[src/rtl/seq_divider_if.sv]
// Operand/result bundle between a controlling FSM (master) and seq_divider (slave).
interface seq_divider_if #(
  parameter int unsigned DW = 16,
  parameter int unsigned VW = 8
);
  logic          start;
  logic [DW-1:0] dividend;
  logic [VW-1:0] divisor;
  logic          busy;
  logic          done;
  logic [DW-1:0] quotient;
  logic [VW-1:0] remainder;
  logic          dz;

  modport master (
    output start, dividend, divisor,
    input  busy, done, quotient, remainder, dz
  );

  modport slave (
    input  start, dividend, divisor,
    output busy, done, quotient, remainder, dz
  );
endinterface

[src/rtl/seq_divider.sv]
// Radix-2 restoring divider: one quotient bit per clock, DW steps per operation,
// single-cycle divide-by-zero path with saturated quotient and dz flag.
module seq_divider #(
  parameter int unsigned DW = 16,
  parameter int unsigned VW = 8,
  parameter int unsigned CW = 5
) (
  input logic          clk,
  input logic          rst_n,
  seq_divider_if.slave bus
);

  typedef enum logic [1:0] {
    S_IDLE = 2'd0,
    S_DIV  = 2'd1,
    S_DONE = 2'd2
  } state_t;

  state_t        state;
  logic [CW-1:0] cnt;
  logic [VW-1:0] rem_r;
  logic [DW-1:0] q_r;
  logic [VW-1:0] dvs_r;
  logic [DW-1:0] quotient_r;
  logic [VW-1:0] remainder_r;
  logic          dz_r;

  logic [VW:0]   shifted_c;
  logic          ge_c;
  logic [VW-1:0] rem_next_c;
  logic [DW-1:0] q_next_c;

  // One restoring step. The partial remainder stays below the divisor, so after a
  // successful subtract the difference fits in VW bits and the modulo result is exact.
  always_comb begin
    shifted_c  = {rem_r, q_r[DW-1]};
    ge_c       = (shifted_c >= {1'b0, dvs_r});
    rem_next_c = ge_c ? (shifted_c[VW-1:0] - dvs_r) : shifted_c[VW-1:0];
    q_next_c   = {q_r[DW-2:0], ge_c};
  end

  always_ff @(posedge clk or negedge rst_n) begin
    if (!rst_n) begin
      state       <= S_IDLE;
      cnt         <= '0;
      rem_r       <= '0;
      q_r         <= '0;
      dvs_r       <= '0;
      quotient_r  <= '0;
      remainder_r <= '0;
      dz_r        <= 1'b0;
    end else begin
      unique case (state)
        S_IDLE: begin
          if (bus.start) begin
            dvs_r <= bus.divisor;
            q_r   <= bus.dividend;
            rem_r <= '0;
            if (bus.divisor == '0) begin
              state       <= S_DONE;
              cnt         <= '0;
              quotient_r  <= '1;
              remainder_r <= '0;
              dz_r        <= 1'b1;
            end else begin
              state <= S_DIV;
              cnt   <= CW'(DW);
            end
          end
        end
        S_DIV: begin
          rem_r <= rem_next_c;
          q_r   <= q_next_c;
          cnt   <= cnt - CW'(1);
          // Results are published only on the final step, so they hold through the next op.
          if (cnt == CW'(1)) begin
            state       <= S_DONE;
            quotient_r  <= q_next_c;
            remainder_r <= rem_next_c;
            dz_r        <= 1'b0;
          end
        end
        S_DONE:  state <= S_IDLE;
        default: state <= S_IDLE;
      endcase
    end
  end

  assign bus.busy      = (state != S_IDLE);
  assign bus.done      = (state == S_DONE);
  assign bus.quotient  = quotient_r;
  assign bus.remainder = remainder_r;
  assign bus.dz        = dz_r;

endmodule

[src/flat_wrapper.sv]
// flat-port wrapper written by rule: the top's interface ports become plain ports
module seq_divider_flat 
#(
  parameter int unsigned DW = 16,
  parameter int unsigned VW = 8,
  parameter int unsigned CW = 5
)
  (clk, rst_n, bus_start, bus_dividend, bus_divisor, bus_busy, bus_done, bus_quotient, bus_remainder, bus_dz);
  seq_divider_if #(.DW(DW), .VW(VW)) bus_i ();
  input logic clk;
  input logic rst_n;
  input wire logic [$bits(bus_i.start)-1:0] bus_start;
  input wire logic [$bits(bus_i.dividend)-1:0] bus_dividend;
  input wire logic [$bits(bus_i.divisor)-1:0] bus_divisor;
  output wire logic [$bits(bus_i.busy)-1:0] bus_busy;
  output wire logic [$bits(bus_i.done)-1:0] bus_done;
  output wire logic [$bits(bus_i.quotient)-1:0] bus_quotient;
  output wire logic [$bits(bus_i.remainder)-1:0] bus_remainder;
  output wire logic [$bits(bus_i.dz)-1:0] bus_dz;
  assign bus_i.start = bus_start;
  assign bus_i.dividend = bus_dividend;
  assign bus_i.divisor = bus_divisor;
  assign bus_busy = bus_i.busy;
  assign bus_done = bus_i.done;
  assign bus_quotient = bus_i.quotient;
  assign bus_remainder = bus_i.remainder;
  assign bus_dz = bus_i.dz;
  seq_divider #(.DW(DW), .VW(VW), .CW(CW)) u_core (.clk(clk), .rst_n(rst_n), .bus(bus_i));
endmodule
[config.mk]
export PLATFORM = ihp-sg13g2
export DESIGN_NAME = seq_divider_flat
export DESIGN_NICKNAME = d
export VERILOG_FILES = /design/src/rtl/seq_divider_if.sv /design/src/rtl/seq_divider.sv /design/src/flat_wrapper.sv
export SDC_FILE = /design/constraint.sdc
export NUM_CORES = 1
export LEC_CHECK = 0
export BUFFER_PORTS_ARGS = -buffer_cell sg13g2_buf_2
export CAP_MARGIN = 20
export CORE_UTILIZATION = 30
export CTS_CLUSTER_DIAMETER = 40
export CTS_CLUSTER_SIZE = 6
export DETAILED_ROUTE_END_ITERATION = 7
export PLACE_DENSITY = 0.45
export SYNTH_ARGS = -nofsm -noshare
export SYNTH_HDL_FRONTEND = slang
export SYNTH_SLANG_ARGS = --single-unit
[constraint.sdc]
create_clock -name clk -period 3.19 [get_ports clk]
set_input_delay 0.1595 -clock clk [delete_from_list [all_inputs] [get_ports clk]]
set_output_delay 0.1595 -clock clk [all_outputs]
set_load 0.01 [all_outputs]
# Word level (Yosys, flattened, before mapping)
# Index checks and enable logic that the tools add are counted.
# W data, S select, Z words.
# totals
reg_bits,64
input_bits,27
word_cells,49
# classes
n_addsub,2
magnitude_cmp,1
eq_ne,6
n_mux,24
n_reduce_logical,8
# ops
op,count
$mux W16,4
$pmux W16 S2,2
$mux W8,5
$pmux W8 S2,2
$mux W5,2
$pmux W5 S2,1
$ge A9 B8 Y1,1
$logic_not A8 Y1,1
$sub A8 B8 Y8,1
$mux W2,3
$reduce_and A2 Y1,3
$eq A5 B1 Y1 const B,1
$sub A5 B1 Y5 const B,1
$ne A2 B1 Y1 const B,2
$pmux W2 S2,1
$reduce_and A4 Y1,1
$reduce_bool A2 Y1,2
$mux W1,3
$eq A2 B1 Y1 const B,1
$eq A2 B2 Y1 const B,1
$logic_not A2 Y1,1
$ne A2 B2 Y1 const B,1
$pmux W1 S2,1

# Logic depth before layout (Yosys ltp)
# depth
word_depth,4
depth_mapped,8

# Worst setup path before layout
# OpenSTA, ideal clock, no wires.
# synth_timing
path_type,register -> register
from,reg u_core.rem_r[3]
to,reg u_core.remainder_r[7] (netlist: u_core.bus.remainder[7])
t_arrival_ps,1095
t_required_ps,3060
setup_slack_ps,1965
path_stages_with_launch,9
n_path_buf,1
synth_period_minus_slack_ps,1225
path_cell_list,dfrbpq_1 > buf_8 > nand2b_2 > a221oi_1 > or4_1 > a21o_1 > nand4_1 > mux2_1 > o21ai_1
# synth_via
elab_chain_cells,4
elab_cells_between_ends,5
classes_between,1 x add/sub; 1 x order compare; 3 x mux
# synth_rtl
element,line,source
"start, declared",seq_divider.sv:21,logic [VW-1:0] rem_r;
"start signal, assigned",seq_divider.sv:72,rem_r <= rem_next_c;
$sub A8 B8 Y8 / $ge A9 B8 Y1 (equally long branches),"seq_divider.sv:38, seq_divider.sv:37",
$mux W8 (*),seq_divider.sv:38,rem_next_c = ge_c ? (shifted_c[VW-1:0] - dvs_r) : shifted_c[VW-1:0];
$mux W8 (*),seq_divider.sv:76,if (cnt == CW'(1)) begin
$pmux W8 S2 (*),seq_divider.sv:53,unique case (state)
"end signal, assigned",seq_divider.sv:79,remainder_r <= rem_next_c;
"end, declared",seq_divider.sv:25,logic [VW-1:0] remainder_r;
# Mark *: on every way between the ends. The rest lies on a longest branch, timed or not. The select of a mux whose other input is x is not followed.
# A chain may end at the register's enable or synchronous reset.

# Worst setup path in the final report
# layout_timing
from,reg u_core.cnt[1]
to,reg u_core.quotient_r[4] (netlist: u_core.bus.quotient[4])
# layout_via
elab_chain_cells,3
# layout_rtl
element,line,source
"start, declared",seq_divider.sv:20,logic [CW-1:0] cnt;
"start signal, assigned",seq_divider.sv:67,cnt <= CW'(DW);
"start signal, assigned",seq_divider.sv:74,cnt <= cnt - CW'(1);
$eq A5 B1 Y1,seq_divider.sv:76,
$ne A2 B1 Y1 (no line),-,
$reduce_and A4 Y1 (no line),-,
"end signal, assigned",seq_divider.sv:78,quotient_r <= q_next_c;
"end, declared",seq_divider.sv:24,logic [DW-1:0] quotient_r;
# Every way passes these cells.

==> results.md <==
* NumNets Final at just under 500
* Status: finished with violations
* Setup Viol. Count Final at 0
* Total Routing Usage GR at 0.0591
* First-pass GRT wire length at between 20000 and 25000 um
* FP Rows at 37
* First-pass iteration count of the detailed router at 4
* DR DRC count at 0
* Vias in the first global route at between 3000 and 4000
* Mux cell area share after synthesis at 0.0299
* Required time worst endpoint at ~3.4 ns
* Maximum fanout along the worst path at 8
* Min cycle time layout at between 1.5 and 2 ns
* Simple-gate share of the synthesized area at 0.172
* RSZ-0062 raised after global routing: false
* CP endpoint kind: flop
* Register clock-pin slew on the reported worst setup and hold paths at approximately 0.030 ns
* Syn_nets at 405
* Synth Warn # at 1
* Htree depth at 4
* Metal3 routed WL at 6040 um
* Metal4 WL at about 190 um
* Combinational family with the most area after synthesis: compound AO/OA/AOI/OAI gates
* Area grow syn2layout at 21.3%
* Max-Slew Margin vs Limit at 0.884
* CTS Buf Count at 17
* Hold crit path type: primary input to flop
* Worst Setup Path Type: flop to flop
* Top_reg_cell synth: dfrbpq_1
* Clock Latency Late Sink at around 0.30 ns
* Synth cell types at 30
* DP HPWL at approximately 10000 um
* Clock sinks at 64
* Compound-gate portion of the synthesized area at 0.197
* GPL Wtd Cong at roughly 0.46
* CTS tree: built
* Number of antenna diodes at 0
* Final WL at around 13000 um
* Drt wl/cell at approximately 28 um
* Via count at 2843
* CP startpoint kind: flop
* Overall die width at around 180 um
* Fraction of layout cells with a size suffix above 1 at 0.159
* Mapped Cells at roughly 380
* Post-Route Setup TNS at 0 ns
* Count leader, synth: o21ai_1
* Chip height at around 180 um
* VDD IR-drop max at 0.00405 V
* Arrival @ worst endpoint at approximately 1.8 ns
* Slew @ Worst Pin at 0.291 ns
* Max clock buf depth at 2
* Initial antenna violation count at 0
* Violated checks: fanout limit
* # port buffers at 53
* Fin util at 0.372
* Syn_area_per_cell at about 16 sq um
* Largest net degree at the start of global routing at 17
* Routed Antenna Nets at 0
* Die area at about 31000 sq um
* LEAKAGE at a little over 0.8 uW
* Sequential fraction of the synthesis area at 0.516
* Hold_buf cts at 0
* Post-synth top area cell: dfrbpq_1
* Boundary Pins at 54
* Tap cell count at 0
* Vias per inst at 6.18
* Synth Register Bits at 64
* Post-synth top cells: 75 x o21ai_1, 64 x dfrbpq_1, 32 x inv_1
* Final hold viol count at 0
* Initial drt markers at about 140
* Post-Synthesis Cell Area at between 6000 and 7000 sq um
* Area fraction of the dominant cell type after synthesis at 0.516
* MaxCap Viol Count at 0
* Post-CTS sizing at 0
* Clock root cell: buf_8
* Post-synthesis xor/xnor area fraction at 0.0287
* Wl on Metal2 at slightly below 7000 um
* Fmax at 612 MHz
* Post-Route Skew at ~0.014 ns
* Max-fanout violation count at 1
* Period Utilization, post-route at 0.512
* Core Box Area at between 15000 and 20000 sq um
* Starting Density at 0.307
* Gr ovfl total at 0
* Area contributors post-synth: dfrbpq_1 52%, o21ai_1 11%, nand2_1 3.3%, a21oi_1 3.1%, mux2_1 3.0%
* Power per cell area at approximately 560 nW/um^2
* Max-slew violations at 0
* Setup bufs post-CTS at 0
-- cells in the final DEF (no fill, tap or decap), types with 2 or more instances in the layout --
master / synthesis / layout
or4_1: 3 / 3
or3_1: 2 / 2
a21oi_1: 21 / 21
nor4_1: 3 / 3
xor2_1: 2 / 2
nand2b_1: 10 / 10
nor3_1: 10 / 10
inv_1: 32 / 32
nand3_1: 11 / 11
nor2b_1: 19 / 19
dfrbpq_1: 64 / 64
mux2_1: 10 / 10
nand2_1: 28 / 28
o21ai_1: 75 / 75
xnor2_1: 10 / 10
and2_1: 4 / 4
and3_1: 2 / 2
buf_16: 0 / 16
a21o_1: 6 / 6
buf_1: 14 / 31
a22oi_1: 15 / 15
nor2_1: 17 / 17
nand4_1: 4 / 4
buf_2: 4 / 53
a221oi_1: 6 / 6
-- worst max-delay path, stage by stage, from the launching register on --
cell and delay [ns]:
dfrbpq_1 0.19, nor3_1 0.16, nand3b_1 0.19, mux2_1 0.27
nor2_2 0.21, buf_1 0.21, buf_1 0.18, o21ai_1 0.07
o21ai_1 0.04
-- per-layer routing --
layer	global-route usage	share of wire
Metal2	0.140	0.52
Metal3	0.100	0.46
Metal4	0	0.014
Metal5	0	0
-- per-stage QoR --
| stage | hold WS (ns) | power (uW) | cells | setup slack [ns] | cell area (sq um) |
|---|---|---|---|---|---|
| after global placement | 0.284 | 3110 | 443 | 1.47 | 6620 |
| after detailed placement | 0.290 | 3110 | 443 | 1.39 | 6620 |
| after floorplan | 0.257 | 2690 | 378 | 1.96 | 6070 |
| after CTS | 0.0470 | 4170 | 460 | 1.56 | 7360 |
| final | 0.0699 | 4130 | 460 | 1.56 | 7360 |
| after global routing | 0.0392 | 4400 | 460 | 1.37 | 7360 |
-- final timing paths --
| path | from | to | slack (ns) | cells after the start |
|---|---|---|---|---|
| setup / recovery | u_core.cnt[1] | u_core.bus.quotient[4] | 1.56 | 8 |
| hold / removal | bus_divisor[2] | u_core.dvs_r[2] | 0.07 | 2 |
| setup reg to reg | u_core.cnt[1] | u_core.bus.quotient[4] | 1.56 | 8 |
| hold reg to reg | u_core.bus.quotient[10] | u_core.bus.quotient[10] | 0.30 | 2 |
| max in group asynchronous | rst_n | u_core.q_r[15] | 2.32 | 4 |
| min in group asynchronous | rst_n | u_core.bus.quotient[10] | 0.08 | 1 |
-- sequential cells by signal, indices dropped and copies added, names as in the netlist --
signal	count
u_core.bus.quotient	16
u_core.cnt	5
u_core.state	2
u_core.bus.dz	1
u_core.bus.remainder	8
u_core.dvs_r	8
u_core.rem_r	8
u_core.q_r	16
-- area by class of cell --
type	instances	area [sq um]
inverters	32	174
fillers	1276	12400
multi-input cells	263	2600
repair buffers	84	706
flip-flops and latches	64	3140
clock buffers	17	749
-- cells by family after synthesis --
logic type | count (synthesis)
AOI/OAI and AO/OA | 123
xor gates and xnor gates | 12
buffers and inverters | 51
DFF | 64
muxes | 10
and+or+nand+nor | 118
-- power by group --
group          internal (uW)  total, uW  switching (uW)
clock                    749       1040             292
sequential              1620       1830             205
combinational            547       1270             720
total                   2920       4130            1220
Power figures use the tool's default switching activity.
